**src/rtl/imem_pkg.sv**
```systemverilog
// Shared types and constants for the instruction-memory arbiter.
//   imem_arb_state_t : sequencer state encoding
//   BYTES_PER_WORD   : bytes assembled into one response word
//   BEAT_W           : width of the byte-beat counter
package imem_pkg;

  typedef enum logic [1:0] {
    IDLE,
    READ,
    RESP
  } imem_arb_state_t;

  localparam int BYTES_PER_WORD = 4;
  localparam int BEAT_W         = 2;

endpackage

```
**src/rtl/imem_arbiter_rr_arbiter2.sv**
```systemverilog
// Two-way round-robin arbiter.
//   clk, rst_n : clock, synchronous active-low reset
//   valid[1:0] : request valids, bit N = port N
//   update     : record the current grant as the last winner
//   grant[1:0] : one-hot grant (zero when no valid)
//   grant_idx  : index of the granted port
module rr_arbiter2 (
  input  logic       clk,
  input  logic       rst_n,
  input  logic [1:0] valid,
  input  logic       update,
  output logic [1:0] grant,
  output logic       grant_idx
);

  // Starts at 1 so port 0 wins the first tie after reset.
  logic last_grant;

  always_comb begin
    grant = 2'b00;
    case (valid)
      2'b01:   grant = 2'b01;
      2'b10:   grant = 2'b10;
      2'b11:   grant = last_grant ? 2'b01 : 2'b10;
      default: grant = 2'b00;
    endcase
  end

  assign grant_idx = grant[1];

  always_ff @(posedge clk) begin
    if (!rst_n) begin
      last_grant <= 1'b1;
    end else if (update && (grant != 2'b00)) begin
      last_grant <= grant_idx;
    end
  end

endmodule

```
**src/rtl/imem_arbiter.sv**
```systemverilog
// Shares one byte-wide instruction memory between fetch (port 0) and
// data/debug (port 1). Each accepted request reads 4 consecutive bytes
// and returns them big-endian as one 32-bit word.
//   clk, rst_n                     : clock, synchronous active-low reset
//   reqN_valid/addr/ready          : request channel, port N
//   rspN_valid/ready/data/err      : response channel, port N
//   mem_req, mem_addr, mem_rdata   : byte read port, rdata combinational
//
// state | meaning
// IDLE  | arbitrate, accept one request
// READ  | four byte beats from the memory
// RESP  | word presented to the owner until it handshakes
module imem_arbiter import imem_pkg::*; #(
  parameter int ADDR_WIDTH = 7,
  parameter int DATA_WIDTH = 8
) (
  input  logic                  clk,
  input  logic                  rst_n,
  input  logic                  req0_valid,
  input  logic [31:0]           req0_addr,
  output logic                  req0_ready,
  output logic                  rsp0_valid,
  input  logic                  rsp0_ready,
  output logic [31:0]           rsp0_data,
  output logic                  rsp0_err,
  input  logic                  req1_valid,
  input  logic [31:0]           req1_addr,
  output logic                  req1_ready,
  output logic                  rsp1_valid,
  input  logic                  rsp1_ready,
  output logic [31:0]           rsp1_data,
  output logic                  rsp1_err,
  output logic                  mem_req,
  output logic [ADDR_WIDTH-1:0] mem_addr,
  input  logic [DATA_WIDTH-1:0] mem_rdata
);

  imem_arb_state_t       state, next_state;
  logic [1:0]            grant;
  logic                  grant_idx;
  logic                  accept;
  logic [31:0]           sel_addr;
  logic                  oor;
  logic [BEAT_W-1:0]     beat;
  logic [31:0]           word;
  logic                  owner;
  logic [ADDR_WIDTH-1:0] base;
  logic                  err;
  logic [ADDR_WIDTH-1:0] rd_addr;

  rr_arbiter2 u_rr (
    .clk       (clk),
    .rst_n     (rst_n),
    .valid     ({req1_valid, req0_valid}),
    .update    (accept),
    .grant     (grant),
    .grant_idx (grant_idx)
  );

  assign sel_addr = grant_idx ? req1_addr : req0_addr;
  // Any address bit above the memory's range makes the request an error.
  assign oor      = (sel_addr >> ADDR_WIDTH) != 32'd0;
  // Modulo add: a read starting near the top wraps to address 0.
  assign rd_addr  = base + ADDR_WIDTH'(beat);

  always_ff @(posedge clk) begin
    if (!rst_n) state <= IDLE;
    else        state <= next_state;
  end

  always_comb begin
    next_state = state;
    accept     = 1'b0;
    req0_ready = 1'b0;
    req1_ready = 1'b0;
    rsp0_valid = 1'b0;
    rsp1_valid = 1'b0;
    mem_req    = 1'b0;
    mem_addr   = '0;
    case (state)
      IDLE: begin
        // Gated by rst_n so no request looks accepted while reset is held.
        if (rst_n && (grant != 2'b00)) begin
          accept     = 1'b1;
          req0_ready = grant[0];
          req1_ready = grant[1];
          next_state = oor ? RESP : READ;
        end
      end
      READ: begin
        mem_req  = 1'b1;
        mem_addr = rd_addr;
        if (beat == BEAT_W'(BYTES_PER_WORD - 1)) next_state = RESP;
      end
      RESP: begin
        rsp0_valid = !owner;
        rsp1_valid = owner;
        if (owner ? rsp1_ready : rsp0_ready) next_state = IDLE;
      end
      default: next_state = IDLE;
    endcase
  end

  always_ff @(posedge clk) begin
    if (!rst_n) begin
      beat  <= '0;
      word  <= '0;
      owner <= 1'b0;
      base  <= '0;
      err   <= 1'b0;
    end else begin
      if (accept) begin
        owner <= grant_idx;
        base  <= sel_addr[ADDR_WIDTH-1:0];
        beat  <= '0;
        err   <= oor;
        if (oor) word <= '0;
      end
      if (state == READ) begin
        // First byte read lands in the most significant byte.
        case (beat)
          2'd0: word[31:24] <= mem_rdata;
          2'd1: word[23:16] <= mem_rdata;
          2'd2: word[15:8]  <= mem_rdata;
          2'd3: word[7:0]   <= mem_rdata;
          default: ;
        endcase
        beat <= beat + 1'b1;
      end
    end
  end

  // Both ports see the shared word; it only matters to the owner while valid.
  assign rsp0_data = word;
  assign rsp1_data = word;
  assign rsp0_err  = err;
  assign rsp1_err  = err;

endmodule

```
**config.mk**
```make
export PLATFORM = ihp-sg13g2
export DESIGN_NAME = imem_arbiter
export DESIGN_NICKNAME = d
export VERILOG_FILES = /design/src/rtl/imem_pkg.sv /design/src/rtl/imem_arbiter_rr_arbiter2.sv /design/src/rtl/imem_arbiter.sv
export SDC_FILE = /design/constraint.sdc
export NUM_CORES = 1
export LEC_CHECK = 0
export BUFFER_PORTS_ARGS = -buffer_cell sg13g2_buf_4
export CORE_ASPECT_RATIO = 0.5
export CORE_MARGIN = 20
export CORE_UTILIZATION = 30
export CTS_CLUSTER_SIZE = 8
export DETAILED_ROUTE_END_ITERATION = 12
export PLACE_DENSITY = 0.59
export RECOVER_POWER = 25
export SLEW_MARGIN = 10
export SYNTH_ARGS = -nofsm -noshare
export SYNTH_HDL_FRONTEND = slang
export SYNTH_SLANG_ARGS = --single-unit
```
**constraint.sdc**
```tcl
create_clock -name clk -period 1.5 [get_ports clk]
set_input_delay 0.3 -clock clk [delete_from_list [all_inputs] [get_ports clk]]
set_output_delay 0.3 -clock clk [all_outputs]
set_load 0.005 [all_outputs]
```
==> flow_summary.ini, run 1 <==
[worst_setup_path]
end_kind = output port
worstPathRequired_ns = 1.20
critical_path_class = reg -> out
crit_family = simple AND/OR/NAND/NOR gates
max_stage_delay_ns = 0.22
cp_num_buf_inv = 1
rrSetupSlack_ns = 0.22
crit_arrival_ns = 1.12
critPathMaxFanout = 5
crit_path_top_delay_cell = dfrbpq_1
crit_chain = and3_1 -> o21ai_1 -> nor4_1 -> xnor2_1 -> nor2_1 -> buf_4
start_kind = flop

[routing]
drt_pass1_iterations = 4
drt-total-wl_um = 14000
drtIter0Drc = 121
final_antenna_net_count = 0
drc_errors = 0
vias = 2639
vias_per_cell = 5.15
wl_per_cell_um = 27.3

[timing]
post-route-min-period_ns = 1.42
skew_ns = 0.00343
fmax_mhz = 705
maxSlewViolCount = 0
min_period_over_period = 0.946
rsz0062_at_grt = no
hold-worst-slack_ns = 0.302
worstMarginPinSlew_ns = 0.235
slew_headroom = 0.906
drv_fanout = 0
fin_ws_ns = 0.0817
final-setup-viol-count = 0
final.setup.tns_ns = 0
final-hold-violation-count = 0

[outcome]
status = finished, final reports clean

[placed_design]
dp_slack_ns = -0.0347
dpl_cell_area_um2 = 7330
routabilityCongestion = 0.607
post-dp-hpwl_um = 11900
place_inst = 501
port_buffers = 155

[floorplan]
placementRows = 23
pin_count = 156
coreArea_um2 = 15800
nWellTaps = 0
die_h_um = 131
fp.dieW_um = 222
initial_utilization = 0.314
die-area_um2 = 29100

[clock_tree]
cts_max_level = 3
cts_tree = built
cts.sinks = 46
clk_latency_ns = 0.18
cts_resized = 0
clk_pin_slew_ns = 0.03
ctsHoldBuffers = 0
cts_buffer_depth = 2
root_buffer = buf_8
postCtsSetupRepairBufs = 0
numCtsBuffers = 9

[logic_synthesis]
ys_seq_area_frac = 0.453
yosys_most_used_dff = dfrbpq_1
synth_area_leaders = dfrbpq_1 45%, a221oi_1 9.3%, nand2_1 9.0%
ys_types = 35
yosysWarnings = 1
postSynthCellCount = 317
yosys.area.top_type = dfrbpq_1
yosys_register_bits = 46
syn_area_um2 = 4970
post-synth-top-count-cell = nand2_1
synth_common_cells = 62 x nand2_1, 46 x dfrbpq_1, 40 x buf_1, 32 x a221oi_1, 20 x o21ai_1
syn_avg_cell_area_um2 = 15.7
synth_top_area_share = 0.453

[pwr]
irDropWorstVdd_mv = 4.53
total_power_mw = 2.75
powerDensity_nw_per_um2 = 364
leakage_nw = 566

[global_routing]
grt_pass1_wl_um = 21100
grt_pass1_vias = 2954
grt.total_usage = 0.0639
grt_antenna_before_repair = 0
overflow = 0
grt_max_degree = 9

[layout]
n_fill_cell = 955
num_antenna_cells = 0
drive_gt1_frac = 0.295
post-route-util = 0.478
syn2layout_area_growth_pct = 52.0
final_area_um2 = 7560
final_net_count = 590
stdcell_count = 512

[worst_hold_path]
hold_class = reg -> reg

[run]
drv_cap = 0
final timing paths:
path | startpoint | end | depth (start not counted)
worst max register to register | state[0]$_SDFFE_PN0P_ | rsp0_data[9]$_SDFF_PN0_ | 5
worst min-delay path | base[6]$_SDFFE_PN0P_ | base[6]$_SDFFE_PN0P_ | 2
worst max-delay path | base[0]$_SDFFE_PN0P_ | mem_addr[6] | 6
worst min register to register | base[6]$_SDFFE_PN0P_ | base[6]$_SDFFE_PN0P_ | 2
worst register-to-register path: stages (launching register included):
cell and delay [ns]:
dfrbpq_1 0.23, nand2b_1 0.23, nor2_1 0.23, nand2_1 0.27, nand2_1 0.10, a221oi_1 0.08
routing by layer:
| layer | track usage | vias up | wire length, µm |
|---|---|---|---|
| Metal2 | 0.151 | 1155 | 7560 |
| Metal3 | 0.109 | 14 | 6410 |
| Metal5 | 0 | - | 0 |
| Metal1 | - | 1470 | - |
| Metal4 | 0 | 0 | 34 |
final cells by class:
class | count | area, µm² | area share
Timing Repair Buffer | 193 | 2550 | 0.337
Sequential cell | 46 | 2250 | 0.298
Clock buffer | 9 | 212 | 0.0281
Tie cell | 46 | 334 | 0.0442
Clock inverter | 2 | 10.9 | 0.00144
Inverter | 8 | 45.4 | 0.00600
Multi-Input combinational cell | 208 | 2150 | 0.285
layout by cell type, fill, tap and decap left out, drive strengths merged, types with 7 or more instances in the layout:
cell and n:
a221oi 32, buf 172, dfrbpq 46, dlygate4sd2 30, inv 10, mux2 8
nand2 62, nand2b 12, nand3 10, nor2 18, nor3 7, nor4 12
o21ai 20, tiehi 46
logic make-up after synthesis:
kind of cell / synth area share
other cells: 0.00146
buf+inv: 0.113
mux: 0.0292
flops: 0.453
compound gates: 0.147
simple gates: 0.236
xor+xnor: 0.0204
power by group:
part           internal [mW]  switching (mW)  total (mW)
Combinational          0.158           0.111       0.270
Clock                  0.445           0.321       0.767
Sequential              1.70          0.0169        1.71
flip-flops by register name, indices dropped and copies added, names as in the netlist:
register         cells
state                2
u_rr.last_grant      1
owner                1
rsp0_data           32
rsp0_err             1
base                 7
beat                 2
Note: power is estimated with default switching activity, not from simulation.
==> run 2, diff against run 1 <==
--- a/config.mk
+++ b/config.mk
@@ -14,4 +14,5 @@
 export PLACE_DENSITY = 0.59
 export RECOVER_POWER = 25
+export REMOVE_ABC_BUFFERS = 1
 export SLEW_MARGIN = 10
 export SYNTH_ARGS = -nofsm -noshare
==> constraint.sdc (replaced) <==
create_clock -name clk -period 1.5 [get_ports clk]
set_input_delay 0.3 -clock clk [delete_from_list [all_inputs] [get_ports clk]]
set_output_delay 0.3 -clock clk [all_outputs]
set_load 0.05 [all_outputs]
==> flow_summary.ini, run 2 (same netlist as run 1, synthesis figures left out) <==
[routing]
wl_per_cell_um = 26.9
drt-total-wl_um = 13900
drt_pass1_iterations = 4
drc_errors = 0
final_antenna_net_count = 0
drtIter0Drc = 100
vias = 2609
vias_per_cell = 5.05

[worst_hold_path]
hold_class = reg -> reg
hold_depth = 2

[floorplan]
fp.dieW_um = 222
coreArea_um2 = 15800
die-area_um2 = 29100
pin_count = 156
placementRows = 23
die_h_um = 131
nWellTaps = 0
initial_utilization = 0.314

[global_routing]
grt_antenna_before_repair = 0
grt.total_usage = 0.0640
grt_max_degree = 9
grt_pass1_vias = 2921
grt_pass1_wl_um = 21000
overflow = 0

[worst_setup_path]
rrSetupSlack_ns = 0.28
reg2reg_to = rsp0_data[28]$_SDFF_PN0_
cp-startpoint = base[1]$_SDFFE_PN0P_
max_stage_delay_ns = 0.26
end_kind = output port
start_kind = flop
crit_chain = and3_1 -> o21ai_1 -> nand3b_1 -> xor2_1 -> nor2_2 -> buf_8
critPathMaxFanout = 5
rr_worst_depth = 5
critical_path_class = reg -> out
r2r_start = state[0]$_SDFFE_PN0P_
crit_arrival_ns = 1.15
worstPathRequired_ns = 1.20
endpoint = mem_addr[4]
crit_path_top_delay_cell = o21ai_1

[layout]
syn2layout_area_growth_pct = 49.4
stdcell_count = 517
post-route-util = 0.470
final_net_count = 595
final_area_um2 = 7430
final_common_cell = buf_4
largest_register_ffs = 32
drive_gt1_frac = 0.302
num_antenna_cells = 0
layout_common_cells = 126 x buf_4, 68 x buf_1, 62 x nand2_1

[timing]
hold-worst-slack_ns = 0.300
final-hold-violation-count = 0
drv_fanout = 0
post-route-min-period_ns = 1.45
slew_headroom = 0.879
rsz0062_at_grt = yes
final-setup-viol-count = 0
skew_ns = 0.00195
maxSlewViolCount = 0
fmax_mhz = 691
worstMarginPinSlew_ns = 0.304
min_period_over_period = 0.965

[clock_tree]
root_buffer = buf_8
clk_latency_ns = 0.18
cts_max_level = 3
cts.sinks = 46
numCtsBuffers = 9
clk_pin_slew_ns = 0.03
cts_tree = built
cts_buffer_depth = 2

[placed_design]
place_inst = 502
port_buffers = 155
dpl_cell_area_um2 = 7340
post-dp-hpwl_um = 11900
routabilityCongestion = 0.631

[pwr]
powerDensity_nw_per_um2 = 373
irDropWorstVdd_mv = 7.47
leakage_nw = 572
total_power_mw = 2.77

[run]
drv_cap = 0

[outcome]
status = finished, final reports clean
## run 2: changes by cell type in the layout (fill, tap and decap cells not counted), sizes merged
cell         previous run  this run
dlygate4sd2            30         0
buf                   172       207
## run 2: through the flow
stage / setup TNS (ns) / worst slack (ns)
detailed placement: 0 / 0.0232
floorplan: -31.11 / -1.06
global placement: 0 / 0.0267
finish: 0 / 0.0524
global route: -0.127 / -0.0419
CTS: 0 / 0.000522
## run 2: final cells by class
type                       instances  area [µm²]
tie                               46         334
multi-input combinational        208        2180
timing repair buffer             198        2390
clock inverter                     2        10.9
inverter                           8        45.4
fill                             964        8390
sequential                        46        2260
clock buffer                       9         212
## run 2: worst min-delay path by stage
stage,startpoint,end
floorplan,base[6]$_SDFFE_PN0P_,base[6]$_SDFFE_PN0P_
global placement,base[6]$_SDFFE_PN0P_,base[6]$_SDFFE_PN0P_
detailed placement,base[6]$_SDFFE_PN0P_,base[6]$_SDFFE_PN0P_
CTS,mem_rdata[0],rsp0_data[24]$_SDFF_PN0_
global route,mem_rdata[1],rsp0_data[25]$_SDFF_PN0_
finish,base[6]$_SDFFE_PN0P_,base[6]$_SDFFE_PN0P_
## run 2: power breakdown
group | switching [mW] | total (mW) | internal (mW)
Combinational | 0.134 | 0.293 | 0.159
Clock | 0.322 | 0.767 | 0.445
Sequential | 0.0156 | 1.71 | 1.70
## run 2: critical path: cells and delay by family (launching register included)
family          cells  cell delay, ns
buf+inv             1            0.10
compound gates      1            0.26
flops               1            0.19
simple gates        3            0.29
xor+xnor            1            0.13
## run 2: timing repair
item,CTS,global route
setup buffers,0,4
pin swaps,0,2
hold buffers,0,0
endpoints found under the setup margin,1,5
resized for setup,1,8
## run 2: metal layers
| metal | GRT usage | vias up | wire length [µm] |
|---|---|---|---|
| Metal2 | 0.147 | 1105 | 7180 |
| Metal3 | 0.112 | 24 | 6640 |
| Metal4 | 0 | 0 | 105 |
| Metal1 | - | 1480 | - |
| Metal5 | 0 | - | 0 |
==> run 3, diff against run 2 <==
Settings changed: CELL_PAD_IN_SITES_DETAIL_PLACEMENT from default to 1, CELL_PAD_IN_SITES_GLOBAL_PLACEMENT from default to 2, CORE_UTILIZATION 30 to 28, PLACE_DENSITY 0.59 to 0.85.
==> flow_summary.ini, run 3 (same netlist as run 1, synthesis figures left out) <==
[worst_setup_path]
crit_arrival_ns = 1.14
end_kind = output port
rr_worst_depth = 6
max_stage_delay_ns = 0.21
crit_path_top_delay_cell = dfrbpq_2
crit_chain = and3_1 -> o21ai_1 -> buf_8 -> buf_1 -> buf_1 -> and2_1 -> nor3_1 -> buf_4
critPathMaxFanout = 5
start_kind = flop
critical_path.most_common_cell = buf_1
worstPathRequired_ns = 1.20
crit_family = buffers and inverters
critical_path_class = reg -> out
cp_num_buf_inv = 4
critical_path_depth = 8

[layout]
stdcell_count = 516
final_area_um2 = 7450
drive_gt1_frac = 0.312
syn2layout_area_growth_pct = 49.7
largest_register_ffs = 32
layout_common_cells = 126 x buf_4, 63 x buf_1, 62 x nand2_1
final_common_cell = buf_4
num_antenna_cells = 0
final_net_count = 594

[routing]
drc_errors = 0
drt_pass1_iterations = 4
metal3_length_um = 6240
wl_per_cell_um = 28.4
vias_per_cell = 5.08
drt-metal2-wl_um = 8330
final_antenna_net_count = 0
vias = 2623
drtIter0Drc = 135
dr_wl_metal4_um = 60
drt-total-wl_um = 14600

[timing]
slew_headroom = 0.900
worstMarginPinSlew_ns = 0.252
maxSlewViolCount = 0
drv_fanout = 0
fmax_mhz = 694
skew_ns = 0.00438
post-route-min-period_ns = 1.44
final-setup-viol-count = 0
min_period_over_period = 0.961
fin_ws_ns = 0.0588
final-hold-violation-count = 0

[placed_design]
dp_slack_ns = -0.0326
port_buffers = 155
dpl_cell_area_um2 = 7330
post-dp-hpwl_um = 12500
routabilityCongestion = 0.605
place_inst = 500

[pwr]
powerDensity_nw_per_um2 = 372
total_power_mw = 2.77
clockPowerShare = 0.274
power_switching_mw = 0.467
leakage_nw = 604
irDropWorstVdd_mv = 13.1
combPwrFrac = 0.107
switching_share = 0.169
p_int_mw = 2.30
p_seq_frac = 0.619

[floorplan]
nWellTaps = 0
placementRows = 24
initial_utilization = 0.291
fp.dieW_um = 228
die-area_um2 = 30700
die_h_um = 134
coreArea_um2 = 17100
pin_count = 156

[clock_tree]
root_buffer = buf_8
clk_latency_ns = 0.18
numCtsBuffers = 9
cts_buffer_depth = 2
cts.sinks = 46
clk_pin_slew_ns = 0.03
cts_tree = built
cts_max_level = 3

[global_routing]
grt_antenna_before_repair = 0
grt_pass1_wl_um = 21800
grt.total_usage = 0.0629
grt_pass1_vias = 3067
overflow = 0
grt_max_degree = 9

[run]
drv_cap = 0

[worst_hold_path]
hold_depth = 2
hold_class = reg -> reg

[outcome]
status = finished, final reports clean
-- run 3: timing repair --
action,CTS,global route
hold buffers,0,0
setup endpoints to repair,1,5
resized for setup,1,9
pin swaps,2,1
setup buffers,1,4
-- run 3: cell type report --
class	instances	area (µm²)
fill	1229	9620
timing repair buffer	197	2400
sequential	46	2260
multi-input combinational	208	2180
tie	46	334
clock buffer	9	212
inverter	8	45.4
clock inverter	2	10.9
-- run 3: per-stage QoR --
stage / utilization / hold slack, ns / setup TNS (ns)
floorplan: - / 0.280 / -31.11
global placement: 0.429 / 0.297 / 0
detailed placement: 0.429 / 0.309 / -0.0874
CTS: 0.443 / 0.307 / -0.00788
global route: 0.436 / 0.304 / -0.0160
finish: 0.436 / 0.312 / 0
-- run 3: worst reg2reg max path, stage delays in order, from the launching register on --
cell and delay (ns):
dfrbpq_1 0.18, nand2b_1 0.12, nor3_1 0.14, buf_2 0.15
buf_1 0.19, buf_1 0.19, a221oi_1 0.11
-- run 3: final timing paths --
path                                            start  slack (ns)                       to
worst max-delay path             beat[0]$_SDFFE_PN0P_        0.06              mem_addr[2]
worst min-delay path             base[2]$_SDFFE_PN0P_        0.31     base[2]$_SDFFE_PN0P_
worst max register to register  state[1]$_SDFFE_PN0P_        0.28  rsp0_data[8]$_SDFF_PN0_
worst min register to register   base[2]$_SDFFE_PN0P_        0.31     base[2]$_SDFFE_PN0P_
-- run 3: per-layer routing --
metal	global-route usage	vias up	share of wire
Metal5	0	-	0
Metal3	0.101	9	0.43
Metal2	0.157	1138	0.57
Metal4	0	0	0.0041
Metal1	-	1476	-
-- run 3: power by group through the flow --
stage | Combinational [mW] | Clock [mW] | Sequential (mW)
5_1_grt | 0.322 | 0.815 | 1.72
2_1_floorplan | 0.106 | 0 | 1.73
4_1_cts | 0.295 | 0.778 | 1.71
3_3_place_gp | 0.289 | 0 | 1.73
6_report | 0.297 | 0.758 | 1.71
3_5_place_dp | 0.294 | 0 | 1.73
